`config.mk`:
```
export PLATFORM = ihp-sg13g2
export DESIGN_NAME = joystick_adc_scan_ctrl
export DESIGN_NICKNAME = d
export VERILOG_FILES = /design/src/rtl/joystick_adc_scan_ctrl.sv
export SDC_FILE = /design/constraint.sdc
export NUM_CORES = 1
export LEC_CHECK = 0
export ABC_AREA = 0
export BUFFER_PORTS_ARGS = -buffer_cell sg13g2_buf_1
export CORE_ASPECT_RATIO = 2
export CORE_UTILIZATION = 51
export CTS_CLUSTER_SIZE = 6
export DETAILED_ROUTE_END_ITERATION = 8
export PLACE_DENSITY = 0.73
export SKIP_LAST_GASP = 1
export SLEW_MARGIN = 20
export SYNTH_ARGS = -nofsm -noshare
export SYNTH_HDL_FRONTEND = slang
export SYNTH_SLANG_ARGS = --single-unit
```
`constraint.sdc`:
```
create_clock -name clock_clk -period 2.6 [get_ports clock_clk]
set_input_delay 0.52 -clock clock_clk [delete_from_list [all_inputs] [get_ports clock_clk]]
set_output_delay 0.52 -clock clock_clk [all_outputs]
set_load 0.005 [all_outputs]
```
`src/rtl/joystick_adc_scan_ctrl.sv`:
```
// Joystick ADC scan controller: periodically samples X then Y over Avalon-ST,
// matches responses, IIR-filters each axis and flags timeout/channel faults.
module joystick_adc_scan_ctrl #(
  parameter int unsigned CH_X        = 1,
  parameter int unsigned CH_Y        = 2,
  parameter int unsigned SCAN_PERIOD = 50000,
  parameter int unsigned TIMEOUT     = 1023,
  parameter int unsigned AVG_SHIFT   = 2
) (
  input  logic        clock_clk,
  input  logic        reset_sink_reset,
  input  logic        enable,
  input  logic        adc_pll_locked,
  output logic        command_valid,
  output logic [4:0]  command_channel,
  output logic        command_startofpacket,
  output logic        command_endofpacket,
  input  logic        command_ready,
  input  logic        response_valid,
  input  logic [4:0]  response_channel,
  input  logic [11:0] response_data,
  output logic [11:0] joy_x,
  output logic [11:0] joy_y,
  output logic        joy_valid,
  output logic        timeout_err,
  output logic        chan_err
);

  localparam int unsigned PW = (SCAN_PERIOD > 1) ? $clog2(SCAN_PERIOD) : 1;
  localparam int unsigned TW = (TIMEOUT > 0) ? $clog2(TIMEOUT + 1) : 1;
  localparam logic [PW-1:0] P_LAST = PW'(SCAN_PERIOD - 1);
  localparam logic [TW-1:0] T_LAST = TW'(TIMEOUT);
  localparam logic [4:0]    CHX    = 5'(CH_X);
  localparam logic [4:0]    CHY    = 5'(CH_Y);

  typedef enum logic [2:0] {
    S_WAIT_LOCK, S_IDLE, S_CMD_X, S_RESP_X, S_CMD_Y, S_RESP_Y
  } state_t;

  state_t          r_state;
  logic [PW-1:0]   r_pcnt;
  logic [TW-1:0]   r_tcnt;
  logic            r_first_x;
  logic            r_first_y;
  logic            r_y_done;

  logic            w_in_resp;
  logic [4:0]      w_exp_ch;
  logic            w_match;
  logic            w_period_done;
  logic            w_timeout;
  logic            w_accept;
  logic            w_scan_start;

  assign w_in_resp     = (r_state == S_RESP_X) || (r_state == S_RESP_Y);
  assign w_exp_ch      = (r_state == S_RESP_Y) ? CHY : CHX;
  assign w_match       = response_valid && w_in_resp && (response_channel == w_exp_ch);
  assign w_period_done = (r_pcnt == P_LAST);
  assign w_timeout     = (r_tcnt == T_LAST);
  assign w_accept      = command_valid && command_ready;
  assign w_scan_start  = adc_pll_locked && (r_state == S_IDLE) && enable && w_period_done;

  assign command_startofpacket = command_valid;
  assign command_endofpacket   = command_valid;

  // y + ((s - y) >>> AVG_SHIFT) on 13-bit signed difference; stays within 0..4095
  function automatic logic [11:0] iir(input logic [11:0] y, input logic [11:0] s);
    logic signed [12:0] d;
    logic signed [12:0] sum;
    d   = $signed({1'b0, s}) - $signed({1'b0, y});
    sum = $signed({1'b0, y}) + (d >>> AVG_SHIFT);
    return 12'(sum);
  endfunction

  // Period counter saturates at its last value so at most one late scan is pending
  always_ff @(posedge clock_clk or posedge reset_sink_reset) begin
    if (reset_sink_reset) begin
      r_pcnt <= '0;
    end else if (w_scan_start) begin
      r_pcnt <= '0;
    end else if (!w_period_done) begin
      r_pcnt <= r_pcnt + PW'(1);
    end
  end

  always_ff @(posedge clock_clk or posedge reset_sink_reset) begin
    if (reset_sink_reset) begin
      r_state         <= S_WAIT_LOCK;
      r_tcnt          <= '0;
      r_first_x       <= 1'b1;
      r_first_y       <= 1'b1;
      r_y_done        <= 1'b0;
      command_valid   <= 1'b0;
      command_channel <= 5'd0;
      joy_x           <= 12'h800;
      joy_y           <= 12'h800;
      joy_valid       <= 1'b0;
      timeout_err     <= 1'b0;
      chan_err        <= 1'b0;
    end else begin
      joy_valid <= r_y_done;
      r_y_done  <= 1'b0;
      if (response_valid && !w_match) begin
        chan_err <= 1'b1;
      end
      // Lock loss overrides everything, including a same-cycle handshake
      if (!adc_pll_locked) begin
        r_state       <= S_WAIT_LOCK;
        command_valid <= 1'b0;
        r_first_x     <= 1'b1;
        r_first_y     <= 1'b1;
      end else begin
        case (r_state)
          S_WAIT_LOCK: r_state <= S_IDLE;
          S_IDLE: begin
            if (w_scan_start) begin
              r_state         <= S_CMD_X;
              command_valid   <= 1'b1;
              command_channel <= CHX;
            end
          end
          S_CMD_X, S_CMD_Y: begin
            if (w_accept) begin
              command_valid <= 1'b0;
              r_tcnt        <= '0;
              r_state       <= (r_state == S_CMD_X) ? S_RESP_X : S_RESP_Y;
            end
          end
          S_RESP_X: begin
            r_tcnt <= r_tcnt + TW'(1);
            if (w_match || w_timeout) begin
              if (w_match) begin
                joy_x     <= r_first_x ? response_data : iir(joy_x, response_data);
                r_first_x <= 1'b0;
              end else begin
                timeout_err <= 1'b1;
              end
              r_state         <= S_CMD_Y;
              command_valid   <= 1'b1;
              command_channel <= CHY;
            end
          end
          S_RESP_Y: begin
            r_tcnt <= r_tcnt + TW'(1);
            if (w_match) begin
              joy_y     <= r_first_y ? response_data : iir(joy_y, response_data);
              r_first_y <= 1'b0;
              r_y_done  <= 1'b1;
              r_state   <= S_IDLE;
            end else if (w_timeout) begin
              timeout_err <= 1'b1;
              r_state     <= S_IDLE;
            end
          end
          default: r_state <= S_WAIT_LOCK;
        endcase
      end
    end
  end

endmodule
```
`ihp-sg13g2_excerpts/config.mk`:
```
# Excerpt of ihp-sg13g2/config.mk
# A value set with ?= is a default, which the design's own settings replace.
export DONT_USE_CELLS += \
sg13g2_lgcp_1 \
sg13g2_sighold \
sg13g2_slgcp_1 \
sg13g2_dfrbp_2
export IO_PLACER_V ?= Metal2
export IO_PLACER_H ?= Metal3
export CORE_MARGIN ?= 17.5
export PLACE_DENSITY ?= 0.65
export MIN_ROUTING_LAYER    ?= Metal2
export MAX_ROUTING_LAYER    ?= Metal5
```
`ihp-sg13g2_excerpts/tech.lef`:
```
# Excerpt of ihp-sg13g2/lef/sg13g2_tech.lef
LAYER Metal2
  TYPE ROUTING ;
  DIRECTION VERTICAL ;
  PITCH 0.48 ;
  WIDTH 0.20 ;
END Metal2
LAYER Metal3
  TYPE ROUTING ;
  DIRECTION HORIZONTAL ;
  PITCH 0.42 ;
  WIDTH 0.20 ;
END Metal3
LAYER Metal4
  TYPE ROUTING ;
  DIRECTION VERTICAL ;
  PITCH 0.48 ;
  WIDTH 0.20 ;
END Metal4
LAYER Metal5
  TYPE ROUTING ;
  DIRECTION HORIZONTAL ;
  PITCH 0.42 ;
  WIDTH 0.20 ;
END Metal5
# Excerpt of ihp-sg13g2/lef/sg13g2_stdcell.lef
SITE CoreSite
  CLASS CORE ;
  SIZE 0.48 BY 3.78 ;
END CoreSite
```
`ihp-sg13g2_excerpts/setRC.tcl`:
```
# Excerpt of ihp-sg13g2/setRC.tcl
# kohm/um and pF/um, for estimates until the routed wires are extracted.
set_layer_rc -layer Metal2 -resistance 2.53519E-03 -capacitance 1.69121E-04
set_layer_rc -layer Metal3 -resistance 1.54329E-03 -capacitance 1.82832E-04
set_layer_rc -layer Metal4 -resistance 6.31424E-04 -capacitance 1.66454E-04
set_layer_rc -layer Metal5 -resistance 6.84051E-04 -capacitance 8.57431E-05
set_wire_rc -signal -resistance 2.07259E-03 -capacitance 1.73072E-04
set_wire_rc -clock -resistance 2.48603E-03 -capacitance 1.44812E-04
```
`ihp-sg13g2_excerpts/cells.lib`:
```
/* Parts of the Liberty data used for synthesis and timing (excerpt, values as in the source).
   Cells: for some kinds of gate, the type with the most total area after synthesis of run 1. Some
   cells of the worst setup path after synthesis of run 1 are included. Delay tables are given for
   some arcs of that path, cut to the rows and columns near its slews and loads. Of an arc's
   conditions, only those that set its delay on the path are kept. Everything else is left out. */
/* ihp-sg13g2/lib/sg13g2_stdcell_typ_1p20V_25C.lib */
library (sg13g2_stdcell_typ_1p20V_25C) {
  delay_model : table_lookup;
  capacitive_load_unit (1,pf);
  leakage_power_unit : "1pW";
  time_unit : "1ns";
  voltage_unit : "1V";
  input_threshold_pct_fall : 50;
  input_threshold_pct_rise : 50;
  nom_temperature : 25;
  nom_voltage : 1.2;
  output_threshold_pct_fall : 50;
  output_threshold_pct_rise : 50;
  slew_lower_threshold_pct_fall : 20;
  slew_lower_threshold_pct_rise : 20;
  slew_upper_threshold_pct_fall : 80;
  slew_upper_threshold_pct_rise : 80;
  operating_conditions (sg13g2_stdcell_typ_1p20V_25C) {
    process : 1;
    temperature : 25;
    voltage : 1.2;
  }
  lu_table_template (TIMING_DELAY_7x7ds1) {
    variable_1 : input_net_transition;
    variable_2 : total_output_net_capacitance;
  }
  cell (sg13g2_a221oi_1) {
    area : 14.5152;
    pin (Y) {
      direction : "output";
      function : "!((A1*A2)+(B1*B2)+C1)";
      timing () {
        related_pin : "B1";
        timing_sense : negative_unate;
        timing_type : combinational;
        when : "(A1 * !A2 * B2 * !C1)";
        cell_fall (TIMING_DELAY_7x7ds1) {
          index_1 ("0.0186, 0.0966");
          index_2 ("0.001, 0.0234");
          values ( \
            "0.0456987, 0.140543", \
            "0.0772352, 0.182867" \
          );
        }
      }
    }
    pin (A1) {
      direction : "input";
      capacitance : 0.00296655;
    }
    pin (A2) {
      direction : "input";
      capacitance : 0.00300247;
    }
    pin (B1) {
      direction : "input";
      capacitance : 0.00292453;
    }
    pin (B2) {
      direction : "input";
      capacitance : 0.00302059;
    }
    pin (C1) {
      direction : "input";
      capacitance : 0.0028559;
    }
  }
  cell (sg13g2_buf_8) {
    area : 23.5872;
    pin (X) {
      direction : "output";
      function : "A";
      timing () {
        related_pin : "A";
        timing_sense : positive_unate;
        timing_type : combinational;
        cell_fall (TIMING_DELAY_7x7ds1) {
          index_1 ("0.0186, 0.0966, 0.174");
          index_2 ("0.001, 0.1872");
          values ( \
            "0.0630408, 0.128584", \
            "0.100198, 0.166951", \
            "0.124937, 0.193854" \
          );
        }
      }
    }
    pin (A) {
      direction : "input";
      capacitance : 0.00856578;
    }
  }
  cell (sg13g2_dfrbpq_1) {
    area : 48.9888;
    cell_leakage_power : 510.516;
    pin (Q) {
      direction : "output";
      function : "IQ";
    }
    pin (CLK) {
      direction : "input";
      capacitance : 0.00276968;
    }
    pin (D) {
      direction : "input";
      capacitance : 0.00141962;
    }
    pin (RESET_B) {
      direction : "input";
      capacitance : 0.00508666;
    }
    ff (IQ,IQN) {
      clear : "RESET_B'";
      clocked_on : "CLK";
      next_state : "D";
    }
  }
  cell (sg13g2_nand2_1) {
    area : 7.2576;
    cell_leakage_power : 81.2456;
    pin (Y) {
      direction : "output";
      function : "!(A*B)";
    }
    pin (A) {
      direction : "input";
      capacitance : 0.00288593;
    }
    pin (B) {
      direction : "input";
      capacitance : 0.00297812;
    }
  }
  cell (sg13g2_nand4_1) {
    area : 10.8864;
    pin (Y) {
      direction : "output";
      function : "!(A*B*C*D)";
      timing () {
        related_pin : "C";
        timing_sense : negative_unate;
        timing_type : combinational;
        cell_rise (TIMING_DELAY_7x7ds1) {
          index_1 ("0.0186, 0.0966");
          index_2 ("0.001, 0.0234");
          values ( \
            "0.0334166, 0.0978735", \
            "0.06469, 0.141592" \
          );
        }
      }
    }
    pin (A) {
      direction : "input";
      capacitance : 0.00287103;
    }
    pin (B) {
      direction : "input";
      capacitance : 0.00301034;
    }
    pin (C) {
      direction : "input";
      capacitance : 0.00302907;
    }
    pin (D) {
      direction : "input";
      capacitance : 0.00299934;
    }
  }
  cell (sg13g2_nor4_2) {
    area : 21.7728;
    pin (Y) {
      direction : "output";
      function : "!(A+B+C+D)";
      timing () {
        related_pin : "D";
        timing_sense : negative_unate;
        timing_type : combinational;
        cell_rise (TIMING_DELAY_7x7ds1) {
          index_1 ("0.0966, 0.174, 0.3294");
          index_2 ("0.001, 0.0468, 0.078");
          values ( \
            "0.0865372, 0.365531, 0.550956", \
            "0.10441, 0.392836, 0.578081", \
            "0.129409, 0.45039, 0.636735" \
          );
        }
      }
    }
    pin (A) {
      direction : "input";
      capacitance : 0.00575888;
    }
    pin (B) {
      direction : "input";
      capacitance : 0.00571716;
    }
    pin (C) {
      direction : "input";
      capacitance : 0.00567206;
    }
    pin (D) {
      direction : "input";
      capacitance : 0.00553397;
    }
  }
  cell (sg13g2_o21ai_1) {
    area : 9.072;
    cell_leakage_power : 126.64;
    pin (Y) {
      direction : "output";
      function : "!((A1+A2)*B1)";
    }
    pin (A1) {
      direction : "input";
      capacitance : 0.00337155;
    }
    pin (A2) {
      direction : "input";
      capacitance : 0.0033406;
    }
    pin (B1) {
      direction : "input";
      capacitance : 0.00320963;
    }
  }
  cell (sg13g2_or4_1) {
    area : 14.5152;
    pin (X) {
      direction : "output";
      function : "(A+B+C+D)";
      timing () {
        related_pin : "B";
        timing_sense : positive_unate;
        timing_type : combinational;
        cell_fall (TIMING_DELAY_7x7ds1) {
          index_1 ("0.0186, 0.0966");
          index_2 ("0.001, 0.0234");
          values ( \
            "0.181325, 0.268258", \
            "0.207851, 0.294941" \
          );
        }
      }
    }
    pin (A) {
      direction : "input";
      capacitance : 0.00258785;
    }
    pin (B) {
      direction : "input";
      capacitance : 0.00249715;
    }
    pin (C) {
      direction : "input";
      capacitance : 0.00246439;
    }
    pin (D) {
      direction : "input";
      capacitance : 0.00238229;
    }
  }
}
```
# Word level (Yosys, flattened, before mapping)
# Index checks and enable logic that the tools add are counted.
# W data, S select, Z words.
[op_classes]
n_addsub = 6
n_mux = 37
eq_ne = 24
reduce_logical = 25
[op_table]
columns = ["operator", "count"]
rows = [
  ["$mux W16", 2],
  ["$sub A12 B12 Y13", 2],
  ["$add A12 B11 Y12", 2],
  ["$mux W12", 2],
  ["$mux W3", 7],
  ["$pmux W10 S2", 1],
  ["$mux W1", 17],
  ["$add A16 B1 Y16 const B", 1],
  ["$eq A16 B16 Y1 const B", 1],
  ["$reduce_and A4 Y1", 4],
  ["$pmux W3 S5", 1],
  ["$ne A2 B1 Y1 const B", 6],
  ["$add A10 B1 Y10 const B", 1],
  ["$eq A10 B10 Y1 const B", 1],
  ["$mux W10", 1],
  ["$mux W5", 2],
  ["$ne A2 B2 Y1 const B", 5],
  ["$pmux W5 S2", 1],
  ["$reduce_and A3 Y1", 3],
  ["$logic_and A1 B1 Y1", 7],
  ["$eq A3 B2 Y1 const B", 2],
  ["$eq A3 B3 Y1 const B", 2],
  ["$ne A3 B3 Y1 const B", 2],
  ["$reduce_and A6 Y1", 1],
  ["other kinds (14)", 18],
]
[word_totals]
word_cells = 105
inputBits = 23
output_inout_bits = 35
register_bits = 65

# Logic depth before layout (Yosys ltp)
# Gate-level depths: netlist of run 1.
[logic_depth]
ltp_word = 8
mapped_depth = 18
mapped_depth_nobuf = 14

# Least setup slack after synthesis of run 1
# OpenSTA, ideal clock, no wires.
[synth_timing]
kind = "input -> register"
start = "input port response_data[0]"
end = "register joy_x[10]"
required_time_ns = 2.480
cell_stages = 18
t_arrival_ns = 2.611
path_buffers = 4
slack_ns = -0.130
cell_sequence = "buf_8 -> nor2b_2 -> a221oi_1 -> buf_8 -> o21ai_1 -> buf_4 -> a221oi_1 -> or4_1 -> a221oi_1 -> nor3_1 -> nor4_1 -> nand4_1 -> nand4_1 -> buf_4 -> a221oi_1 -> nor4_2 -> mux2_1 -> nand3_1"
[synth_via]
elab_chain_cells = 3
[synth_lines]
columns = ["item", "line_no", "text"]
rows = [
  ["start, declared", "21", "input logic [11:0] response_data,"],
  ["$sub A12 B12 Y13", "70", "d = $signed({1'b0, s}) - $signed({1'b0, y});"],
  ["$add A12 B11 Y12", "71", "sum = $signed({1'b0, y}) + (d >>> AVG_SHIFT);"],
  ["$mux W12", "133", "joy_x <= r_first_x ? response_data : iir(joy_x, response_data);"],
  ["end signal, assigned", "133", ""],
  ["end, declared", "22", "output logic [11:0] joy_x,"],
]
# Every way passes these cells.
# A chain may end at the register's enable or synchronous reset.

# Worst setup path after layout of run 1
[layout_timing]
start = "input port response_data[1]"
end = "register joy_x[8]"
# Same word-level chain as after synthesis.

# Cells and area after synthesis of run 1, for the excerpt's cell types
[synth_cells_by_type]
columns = ["lib_cell", "count", "area_um2"]
rows = [
  ["dfrbpq_1", 62, 3037.3],
  ["o21ai_1", 93, 843.7],
  ["nand2_1", 75, 544.3],
  ["a221oi_1", 22, 319.3],
  ["nand4_1", 17, 185.1],
  ["buf_8", 5, 117.9],
  ["or4_1", 7, 101.6],
  ["nor4_2", 2, 43.5],
  ["types not in the excerpt (30)", 605, 5819.4],
  ["all cells", 888, 11012.2],
]

# Worst setup path after synthesis of run 1, arc by arc
# OpenSTA, ideal clock, no wires.
[synth_path_start]
kind = "input -> register"
input_arrival_ns = 0.5200
[synth_arcs]
columns = ["lib_cell", "arc", "edge_in_out", "in_slew_ns", "output_load_pF", "cell_delay_ns", "t_out_ns"]
rows = [
  ["buf_8", "A->X", "fall->fall", 0.0000, 0.0253, 0.0627, 0.5827],
  ["nor2b_2", "A->Y", "fall->rise", 0.0244, 0.0064, 0.0486, 0.6313],
  ["a221oi_1", "B1->Y", "rise->fall", 0.0466, 0.0116, 0.1036, 0.7349],
  ["buf_8", "A->X", "fall->fall", 0.1139, 0.0321, 0.1170, 0.8518],
  ["o21ai_1", "A1->Y", "fall->rise", 0.0308, 0.0039, 0.0914, 0.9432],
  ["buf_4", "A->X", "rise->rise", 0.0797, 0.0173, 0.1170, 1.0603],
  ["a221oi_1", "B1->Y", "rise->fall", 0.0370, 0.0025, 0.0595, 1.1198],
  ["or4_1", "B->X", "fall->fall", 0.0752, 0.0114, 0.2411, 1.3609],
  ["a221oi_1", "C1->Y", "fall->rise", 0.0690, 0.0087, 0.1377, 1.4986],
  ["nor3_1", "A->Y", "rise->fall", 0.1779, 0.0030, 0.0858, 1.5843],
  ["nor4_1", "B->Y", "fall->rise", 0.0552, 0.0093, 0.2223, 1.8066],
  ["nand4_1", "C->Y", "rise->fall", 0.2164, 0.0029, 0.1468, 1.9534],
  ["nand4_1", "C->Y", "fall->rise", 0.0879, 0.0039, 0.0709, 2.0242],
  ["buf_4", "A->X", "rise->rise", 0.0505, 0.0200, 0.1035, 2.1277],
  ["a221oi_1", "A2->Y", "rise->fall", 0.0383, 0.0054, 0.0832, 2.2110],
  ["nor4_2", "D->Y", "fall->rise", 0.1091, 0.0131, 0.1638, 2.3747],
  ["mux2_1", "S->X", "rise->fall", 0.1776, 0.0029, 0.1996, 2.5743],
  ["nand3_1", "B->Y", "fall->rise", 0.0353, 0.0014, 0.0366, 2.6109],
]
[synth_path_end]
t_arrival_ns = 2.6109
required_time_ns = 2.4804
slack_ns = -0.1305

==> impl_metrics.ini, run 1 <==
[status]
run_status = finished with violations
violations = fanout limit, setup timing

[synth]
mappedNetlistArea_mm2 = 0.01101
ys_warn_count = 1
synth_cells = 888
synth-seq-area-share_pct = 27.58
main_flop_type_after_synthesis = sg13g2_dfrbpq_1
ys_ff_latch = 62
synth.avg_cell_area_um2 = 12.40
yosys.cell_types.count = 38

[routing]
drc = 0
detail-route-antenna-nets = 0
wl_um = 26120
initialDrtViolationCount = 619
route.detailed.vias_per_inst = 6.397
route.detailed.wl_per_inst_um = 23.18
dr_total_vias = 7209
drt-pass1-iter-count = 5

[die]
die_height_um = 242.8
floorplan.tapcells = 0
rows = 54
core_area_mm2 = 0.02107
floorplan.io_pins = 58
die_width_um = 138.9
dieArea_mm2 = 0.03373
floorplan.initialDensity_pct = 52.28

[grt]
globalRouteOverflowTotal = 0
grt_pass1_vias = 6329
maximum_number_of_pins_on_one_net_before_global_route_repair = 17
grt_use_total_pct = 10.55
antenna_found_initial = 0
first_pass_grt_wire_length_um = 40800

[sta]
final_report_hold_violation_count = 0
post-route-min-period_ns = 2.609
min_period_over_period_pct = 100.4
setup-violations-final = 1
finalWorstSetupSlack_ns = -0.009377
fmax_mhz = 383.2
fanout_violations = 1
whs_ns = 0.1999
worst_slew_pin_slew_ns = 0.4008
grt_setup_unrepaired = true
normalized_max_slew_margin_pct = 84.02
timing_max_transition_violations_final = 0
finClkSkew_ns = 0.01241

[clock_network]
clkTransAtPathRegs_ns = 0.03
clk-insertion-delay-late_ns = 0.30
cts_buffers = 17
cts_root_buf = sg13g2_buf_8
cts_tree = built
clock_sink_count = 62
h-tree-depth = 4
clock_path_buffers = 2
cts-hold-fix-buffers = 0

[worst_setup_path]
rr_endpoint = joy_x[8]
critical_path_class = input port to register
reg2reg_from = joy_x[1]
critPathLaunchType = input port
critical_path.endpoint_type = register
cp_data_required_time_ns = 2.75
timing.critical_path.to = joy_x[8]
worstPathArrival_ns = 2.75
rr_worst_depth = 20
reg2reg_setup_slack_ns = 0.02
crit_start = response_data[1]
worst-path-max-fanout = 5

[power]
vdd.ir_drop.worst_mv = 5.714
internal_power_mw = 2.558
p_clk_share_pct = 39.2
power_per_cell_area_mw_per_mm2 = 241.8
p_sw_mw = 0.7029
power.share.sequential_pct = 44.8
comb_power_share_pct = 15.9
p_sw_share_pct = 21.55
power_leakage_nw = 537.9

[placed_design]
detailedPlacementHpwl_um = 20710
buffer_ports.inserted = 54
placer_congestion = 0.5508

[job]
drv.max_cap_violation_count = 0

[min_path]
worstHoldPathType = register to register
worst_hold_startpoint = r_y_done

[cells_and_area]
n_antenna_cell = 0
finish.utilization_pct = 64.04
final_layout_size_suffix_gt1_share_pct = 7.542
area_delta_synth_final_pct = 22.49
design.final.nets = 1150
==> flip-flops by register name, summed over array words and instances, names as in the netlist, 2 cells and up <==
name / cells
joy_y: 12
r_state: 3
command_channel: 2
r_tcnt: 10
r_pcnt: 16
joy_x: 12
==> per-layer routing <==
layer | up-vias | wire [um] | GRT usage, %
Metal1 | 3620 | - | -
Metal3 | 415 | 8378 | 11.45
Metal5 | - | 0 | 0
Metal2 | 3174 | 14750 | 32.54
Metal4 | 0 | 2997 | 1.166
==> worst max-delay path, stage by stage <==
cell and delay (ns):
sg13g2_buf_8 0.06, sg13g2_nand2b_2 0.05, sg13g2_a221oi_1 0.17, sg13g2_buf_2 0.16, sg13g2_buf_8 0.09, sg13g2_o21ai_1 0.07
sg13g2_nand4_1 0.08, sg13g2_buf_1 0.08, sg13g2_nand4_1 0.13, sg13g2_a221oi_1 0.17, sg13g2_buf_2 0.14, sg13g2_or3_1 0.09
sg13g2_nand3_1 0.11, sg13g2_nand4_1 0.07, sg13g2_nand4_1 0.14, sg13g2_buf_2 0.13, sg13g2_buf_1 0.08, sg13g2_xnor2_1 0.11
sg13g2_nand3b_1 0.13, sg13g2_o21ai_1 0.07, sg13g2_a22oi_1 0.10
==> logic make-up after synthesis <==
kind of cell              after synthesis  synth area share [%]
muxes                                   9                 1.483
DFF                                    62                 27.58
buffers and inverters                 134                 9.688
and+or+nand+nor                       403                 33.32
xor gates and xnor gates               48                 6.327
other                                   1               0.06591
AOI/OAI and AO/OA                     231                 21.54
==> repair_timing <==
item | in CTS | in global routing
setup endpoints to repair | 8 | 13
setup buffers | 3 | 23
pin swaps | 4 | 48
gates resized for setup | 2 | 45
==> power groups by stage <==
stage	combinational [mW]	clock [mW]	sequential, mW
4_1_cts	0.488	1.30	1.46
3_5_place_dp	0.481	0	1.47
3_3_place_gp	0.474	0	1.47
2_1_floorplan	0.353	0	1.45
5_1_grt	0.574	1.34	1.47
6_report	0.520	1.28	1.46
==> stage by stage <==
step           setup slack [ns]  cells  power [mW]  instance area, um^2  setup TNS (ns)
2_1_floorplan          -0.09002    890       1.802                11070         -0.1357
3_3_place_gp            -0.3246   1083       1.942                12280          -3.031
5_1_grt                 -0.1838   1127       3.385                13490         -0.9303
4_1_cts               0.0002980   1105       3.251                13080               0
3_5_place_dp            -0.3489   1083       1.951                12280          -3.773
6_report              -0.009377   1127       3.261                13490       -0.009377
==> placed cells by master, fill, tap and decap left out, types with 4 or more instances in the layout <==
master	instances
sg13g2_a21o_1	25
sg13g2_a21oi_1	53
sg13g2_a21oi_2	5
sg13g2_a221oi_1	22
sg13g2_a22oi_1	32
sg13g2_and2_1	18
sg13g2_and3_1	9
sg13g2_and4_1	4
sg13g2_buf_1	262
sg13g2_buf_16	17
sg13g2_buf_2	26
sg13g2_buf_8	7
sg13g2_dfrbpq_1	60
sg13g2_inv_1	56
sg13g2_mux2_1	9
sg13g2_nand2_1	73
sg13g2_nand2b_1	29
sg13g2_nand3_1	56
sg13g2_nand3b_1	9
sg13g2_nand4_1	17
sg13g2_nor2_1	68
sg13g2_nor2_2	4
sg13g2_nor2b_1	25
sg13g2_nor2b_2	5
sg13g2_nor3_1	23
sg13g2_nor3_2	6
sg13g2_nor4_1	15
sg13g2_nor4_2	4
sg13g2_o21ai_1	93
sg13g2_or2_1	16
sg13g2_or3_1	10
sg13g2_or4_1	7
sg13g2_xnor2_1	33
sg13g2_xor2_1	15
==> area by class of cell <==
type / instances / area, um^2
Fill cell: 1198 / 7575
Multi-Input combinational cell: 691 / 7016
Timing Repair Buffer: 296 / 2339
Clock buffer: 17 / 749.3
Sequential cell: 62 / 3041
Clock inverter: 2 / 10.89
Inverter: 56 / 312.1
Tie cell: 3 / 21.77
==> worst min path at each step <==
stage | endpoint | slack, ns | cells past startpoint
global route | joy_valid | 0.21 | 0
detailed placement | joy_valid | 0.19 | 0
finish | joy_valid | 0.20 | 0
global placement | joy_valid | 0.19 | 0
CTS | joy_valid | 0.20 | 0
floorplan | joy_valid | 0.18 | 0
==> cell usage after synthesis (2+ instances only) <==
library cell	n	area share [%]
sg13g2_nor4_1	17	1.7
sg13g2_mux2_1	9	1.5
sg13g2_o21ai_1	93	7.7
sg13g2_xor2_1	15	2.0
sg13g2_a221oi_1	22	2.9
sg13g2_a22oi_1	32	3.2
sg13g2_and3_1	9	1.0
sg13g2_nor3_1	28	2.3
sg13g2_nor2_1	70	4.6
sg13g2_buf_4	8	1.1
sg13g2_nor2_2	2	0.20
sg13g2_and4_1	4	0.53
sg13g2_or4_1	7	0.92
sg13g2_nand3b_1	9	1.0
sg13g2_xnor2_1	33	4.3
sg13g2_nand2_1	75	4.9
sg13g2_a21o_1	26	3.0
sg13g2_a21oi_1	57	4.7
sg13g2_inv_1	55	2.7
sg13g2_or3_1	10	1.2
sg13g2_buf_1	55	3.6
sg13g2_nor2b_2	3	0.35
sg13g2_nor4_2	2	0.40
sg13g2_dfrbpq_1	62	28
sg13g2_nand2b_1	31	2.6
sg13g2_nor2b_1	27	2.2
sg13g2_nand3_1	56	4.6
sg13g2_nand4_1	17	1.7
sg13g2_buf_2	9	0.74
sg13g2_buf_8	5	1.1
sg13g2_or2_1	16	1.3
sg13g2_and2_1	18	1.5
No activity file was read; power rests on OpenSTA's default activity.
==> run 2, diff against run 1 <==
==> constraint.sdc (replaced) <==
create_clock -name clock_clk -period 2.6 [get_ports clock_clk]
set_input_delay 0.13 -clock clock_clk [delete_from_list [all_inputs] [get_ports clock_clk]]
set_output_delay 0.13 -clock clock_clk [all_outputs]
set_load 0.005 [all_outputs]
==> run 2 against run 1 <==
  * The run still ends with fanout limit, setup timing unresolved
  * Maximum frequency up 0.19%
  * Sequential power about the same
  * Via count is 5.5% lower
  * Worst hold slack worse by 0.17 ns
  * Largest cell class unchanged
==> impl_metrics.ini, run 2 (synthesis gave the netlist of run 1 again) <==
[power]
p_clk_share_pct = 40.0
internal_power_mw = 2.517
power.share.sequential_pct = 45.6
power_per_cell_area_mw_per_mm2 = 257.1
vdd.ir_drop.worst_mv = 7.039
p_sw_share_pct = 21.68
power_leakage_nw = 588.3
p_sw_mw = 0.6968
comb_power_share_pct = 14.4

[sta]
fanout_violations = 1
post-route-min-period_ns = 2.604
finClkSkew_ns = 0.01631
timing_max_transition_violations_final = 0
fin_setup_tns_ns = -0.004319
normalized_max_slew_margin_pct = 83.83
fmax_mhz = 384.0
final_report_hold_violation_count = 0
whs_ns = 0.03336
grt_setup_unrepaired = true
worst_slew_pin_slew_ns = 0.4055
min_period_over_period_pct = 100.2
setup-violations-final = 1
finalWorstSetupSlack_ns = -0.004319

[cells_and_area]
largest_register_ff_count = 16
multi_input_area_mm2 = 0.006980
design.final.nets = 1043
finish.utilization_pct = 59.35
final_layout_size_suffix_gt1_share_pct = 5.294
layout.cells.most_common = sg13g2_buf_1
n_antenna_cell = 0
postLayoutCellArea_mm2 = 0.01250
area_delta_synth_final_pct = 13.53
regs_by_ff_count = r_pcnt: 16 flops, joy_x: 12 flops, joy_y: 12 flops
registers.top_by_ff_count = r_pcnt
mostFrequentLayoutCells = 178 x sg13g2_buf_1, 93 x sg13g2_o21ai_1, 74 x sg13g2_nand2_1
final-seq-area_mm2 = 0.003043
final.fill_count = 1234

[clock_network]
cts_buffers = 17
clk-insertion-delay-late_ns = 0.30
h-tree-depth = 4
clock_path_buffers = 2
clock_sink_count = 62
cts-hold-fix-buffers = 0
clkTransAtPathRegs_ns = 0.03
cts_root_buf = sg13g2_buf_8
cts_tree = built

[grt]
maximum_number_of_pins_on_one_net_before_global_route_repair = 17
antenna_found_initial = 0
globalRouteOverflowTotal = 0
first_pass_grt_wire_length_um = 37930
grt_use_total_pct = 9.891
grt_pass1_vias = 5894

[routing]
dr_wl_metal3_um = 8317
drc = 0
drt-pass1-iter-count = 5
route.detailed.wl_per_inst_um = 24.10
detail-route-antenna-nets = 0
dr_total_vias = 6811
route.detailed.vias_per_inst = 6.677
metal4WireLength_um = 2599
wl_um = 24580
initialDrtViolationCount = 547
metal2_length_um = 13660

[worst_setup_path]
crit_slowest_cell = sg13g2_a221oi_1
cp_data_required_time_ns = 2.78
critical_path.endpoint_type = register
crit_top_cell = sg13g2_buf_2
critPathLaunchType = register
crit_chain = nand2b_2 -> a221oi_1 -> buf_2 -> o21ai_1 -> a21o_1 -> a221oi_1 -> buf_2 -> nor2_1 -> or3_1 -> nand3_1 -> nand4_1 -> nand4_1 -> buf_2 -> nor4_2 -> nor4_2 -> mux2_1 -> nand3_1
worst-path-max-fanout = 6
rr_worst_depth = 17
worstPathArrival_ns = 2.79
critical_path_class = register to register
critical-path-top-delay-family = simple AND/OR/NAND/NOR gates
critical_path.max_stage_delay_ns = 0.28
crit_start = joy_x[1]
reg2reg_setup_slack_ns = -0.004
buf_inv_stages_crit_path = 3
reg2reg_from = joy_x[1]
rr_endpoint = joy_x[10]

[die]
floorplan.io_pins = 58
core_area_mm2 = 0.02107
die_width_um = 138.9
rows = 54
floorplan.initialDensity_pct = 52.28
die_height_um = 242.8
floorplan.tapcells = 0
dieArea_mm2 = 0.03373

[min_path]
whs_endpoint = r_state[0]
worst_hold_startpoint = adc_pll_locked
worstHoldPathType = input port to register
hold_depth = 3

[placed_design]
placer_congestion = 0.5131
detailedPlacementHpwl_um = 19630
buffer_ports.inserted = 54
placedInstanceArea_mm2 = 0.01142

[status]
violations = fanout limit, setup timing
run_status = finished with violations

[job]
drv.max_cap_violation_count = 0
-- run 2: final cells by class --
cell class	instances	area share [%]
multi-input combinational	691	55.83
sequential	62	24.34
timing repair buffer	189	11.13
clock buffer	17	5.993
inverter	56	2.452
tie	3	0.1741
clock inverter	2	0.08707
-- run 2: routing by layer --
layer	up-vias	global-route usage, %	part of all wire [%]
Metal3	361	11.48	34
Metal5	-	0	0.020
Metal2	3041	29.78	56
Metal4	2	0.8325	11
Metal1	3407	-	-
-- run 2: through the flow --
stage | setup slack, ns | instances | power, mW
after floorplan | 0.1589 | 890 | 1.801
after global placement | -0.02946 | 970 | 1.904
after detailed placement | -0.07508 | 970 | 1.912
after CTS | 0.002560 | 996 | 3.217
after global routing | -0.1550 | 1020 | 3.343
final | -0.004319 | 1020 | 3.214
-- run 2: power groups by stage --
stage / registers, mW / logic (mW) / clock network (mW)
floorplan: 1.45 / 0.351 / 0
finish: 1.46 / 0.463 / 1.29
global route: 1.47 / 0.514 / 1.35
global placement: 1.47 / 0.432 / 0
CTS: 1.46 / 0.445 / 1.31
detailed placement: 1.47 / 0.438 / 0
-- run 2: worst reg2reg max path, stage delays in order (launching register included) --
cell and delay (ns):
sg13g2_dfrbpq_2 0.18, sg13g2_nand2b_2 0.11, sg13g2_a221oi_1 0.22, sg13g2_buf_2 0.17
sg13g2_o21ai_1 0.08, sg13g2_a21o_1 0.13, sg13g2_a221oi_1 0.28, sg13g2_buf_2 0.16
sg13g2_nor2_1 0.08, sg13g2_or3_1 0.16, sg13g2_nand3_1 0.07, sg13g2_nand4_1 0.12
sg13g2_nand4_1 0.08, sg13g2_buf_2 0.11, sg13g2_nor4_2 0.04, sg13g2_nor4_2 0.24
sg13g2_mux2_1 0.21, sg13g2_nand3_1 0.04
-- run 2: timing repair --
action	CTS	global route
gates resized for setup	3	19
setup buffers	7	25
pin swaps	7	36
hold endpoints to repair	0	0
setup endpoints to repair	6	10
-- run 2: how the worst max path moves through the flow --
stage,end,slack [ns],cells past startpoint
after floorplan,joy_x[10],0.16,17
after global placement,joy_x[10],-0.03,17
after detailed placement,joy_x[10],-0.08,17
after CTS,joy_x[10],0.003,16
after global routing,joy_x[8],-0.16,16
final,joy_x[10],-0.004,17
==> run 3, diff against run 2 <==
- SKIP_LAST_GASP: 1 -> unset
==> run 3 against run 2 <==
  * The run ends with fanout limit unresolved
  * Sequential share of layout area is essentially flat
  * Highest routed layer unchanged
  * Die area stayed put
  * Global-route usage did not move
  * Sequential power about the same
  * Clock skew hardly changed
  * Clock-buffer cell count did not move
  * Total power about the same
  * Register-to-register slack barely moved
  * Non-clock buffer count is the same
  * Combinational power is essentially flat
  * Worst hold slack improved by 0.0013 ns
  * Worst setup slack better by 0.011 ns
==> impl_metrics.ini, run 3 (synthesis gave the netlist of run 1 again) <==
[status]
violations = fanout limit
run_status = finished with violations

[grt]
grt_pass1_vias = 5894
antenna_found_initial = 0
grt_metal2_use_pct = 29.78
global_route.peak_usage_layer = Metal2
gr_metal3_demand_resource_pct = 11.48
maximum_number_of_pins_on_one_net_before_global_route_repair = 17
globalRouteOverflowTotal = 0
first_pass_grt_wire_length_um = 37930
globalRoutemetal4Util_pct = 0.8325
grt_use_total_pct = 9.891

[power]
power_leakage_nw = 588.0
vdd.ir_drop.worst_mv = 7.029
power_per_cell_area_mw_per_mm2 = 256.9

[min_path]
worst_hold_startpoint = response_valid
worstHoldPathType = input port to register
whs_endpoint = chan_err
hold_depth = 2

[worst_setup_path]
worstPathArrival_ns = 2.77
reg2reg_from = joy_x[1]
worst-path-max-fanout = 4
rr_endpoint = joy_x[10]
critPathLaunchType = register
reg2reg_setup_slack_ns = 0.006
critical_path.endpoint_type = register
rr_worst_depth = 16
critical_path_class = register to register
cp_data_required_time_ns = 2.78

[placed_design]
placer_congestion = 0.5131
dp_slack_ns = -0.07508
placedInstanceArea_mm2 = 0.01142
buffer_ports.inserted = 54
detailedPlacementHpwl_um = 19630

[die]
floorplan.io_pins = 58
die_width_um = 138.9
floorplan.initialDensity_pct = 52.28
die_height_um = 242.8
core_area_mm2 = 0.02107
floorplan.tapcells = 0
dieArea_mm2 = 0.03373
rows = 54

[sta]
final_report_hold_violation_count = 0
fanout_violations = 1
grt_setup_unrepaired = true
setup-violations-final = 0
whs_ns = 0.03469
post-route-min-period_ns = 2.594
finClkSkew_ns = 0.01599
worst_slew_pin_slew_ns = 0.4130
finalWorstSetupSlack_ns = 0.006439
min_period_over_period_pct = 99.75
normalized_max_slew_margin_pct = 83.53
timing_max_transition_violations_final = 0
fmax_mhz = 385.6

[routing]
dr_wl_metal3_um = 8328
metal2_length_um = 13640
dr_total_vias = 6798
detail-route-antenna-nets = 0
metal4WireLength_um = 2617
drc = 0
wl_um = 24590
drt-pass1-iter-count = 5
route.detailed.vias_per_inst = 6.665
initialDrtViolationCount = 583
route.detailed.wl_per_inst_um = 24.11

[cells_and_area]
area_delta_synth_final_pct = 13.58
layout.cells.most_common = sg13g2_buf_1
mostFrequentLayoutCells = 178 x sg13g2_buf_1, 93 x sg13g2_o21ai_1, 74 x sg13g2_nand2_1
design.final.nets = 1043
registers.top_by_ff_count = r_pcnt
final.fill_count = 1234
largest_register_ff_count = 16
postLayoutCellArea_mm2 = 0.01251
final_layout_size_suffix_gt1_share_pct = 5.392
n_antenna_cell = 0
regs_by_ff_count = r_pcnt: 16 flops, joy_x: 12 flops, joy_y: 12 flops

[clock_network]
cts_buffers = 17
cts-hold-fix-buffers = 0
clkTransAtPathRegs_ns = 0.03
cts_root_buf = sg13g2_buf_8
clock_path_buffers = 2
h-tree-depth = 4
clock_sink_count = 62
cts_tree = built
clk-insertion-delay-late_ns = 0.30

[job]
drv.max_cap_violation_count = 0
[run 3: cell count changes in the layout (fill, tap and decap cells not counted)]
cell	change
sg13g2_a21oi_1	-1
sg13g2_a21oi_2	+1
[run 3: worst max-delay path by stage]
stage	from	cells past startpoint	slack (ns)	end
floorplan	joy_x[0]	17	0.16	joy_x[10]
global placement	response_data[1]	17	-0.03	joy_x[10]
detailed placement	response_data[1]	17	-0.08	joy_x[10]
CTS	joy_x[1]	16	0.003	joy_x[10]
global route	joy_x[1]	16	-0.16	joy_x[8]
finish	joy_x[1]	16	0.006	joy_x[10]
[run 3: routing by layer]
| metal | up-vias | part of all wire (%) |
|---|---|---|
| Metal4 | 2 | 11 |
| Metal1 | 3406 | - |
| Metal5 | - | 0.020 |
| Metal2 | 3030 | 55 |
| Metal3 | 360 | 34 |
[run 3: final cells by class]
type / count / area [um^2] / share of cell area [%]
inverters: 56 / 306.6 / 2.451
clock inverters: 2 / 10.89 / 0.08703
flip-flops and latches: 62 / 3043 / 24.33
tie cells: 3 / 21.77 / 0.1741
clock buffers: 17 / 749.3 / 5.991
repair buffers: 189 / 1392 / 11.13
multi-input cells: 691 / 6985 / 55.85
[run 3: what timing repair did]
item / in CTS / in global routing
pin swaps: 7 / 37
hold endpoints to repair: 0 / 0
gates resized for setup: 3 / 20
endpoints found under the setup margin: 6 / 10
setup buffers: 7 / 25
[run 3: report_power, final]
part / internal (mW) / switching (mW)
Combinational: 0.197 / 0.266
Clock: 0.921 / 0.365
Sequential: 1.40 / 0.0659
Total: 2.52 / 0.696
[run 3: worst max-delay path: stages, from the launching register on]
cell	delay [ns]
sg13g2_dfrbpq_2	0.18
sg13g2_nand2b_2	0.11
sg13g2_a221oi_1	0.22
sg13g2_buf_1	0.12
sg13g2_o21ai_1	0.10
sg13g2_buf_1	0.11
sg13g2_a221oi_1	0.14
sg13g2_or4_1	0.14
sg13g2_a221oi_1	0.06
sg13g2_nor2_2	0.12
sg13g2_a221oi_1	0.10
sg13g2_a221oi_1	0.33
sg13g2_xnor2_1	0.17
sg13g2_a221oi_1	0.12
sg13g2_nor4_2	0.20
sg13g2_mux2_1	0.21
sg13g2_nand3_1	0.04
[run 3: through the flow]
step / utilization (%) / instances / power, mW / setup TNS, ns
floorplan: - / 890 / 1.801 / 0
global placement: 54.22 / 970 / 1.904 / -0.04436
detailed placement: 54.22 / 970 / 1.912 / -0.1672
CTS: 58.18 / 996 / 3.217 / 0
global route: 59.38 / 1020 / 3.343 / -0.9694
finish: 59.38 / 1020 / 3.214 / 0
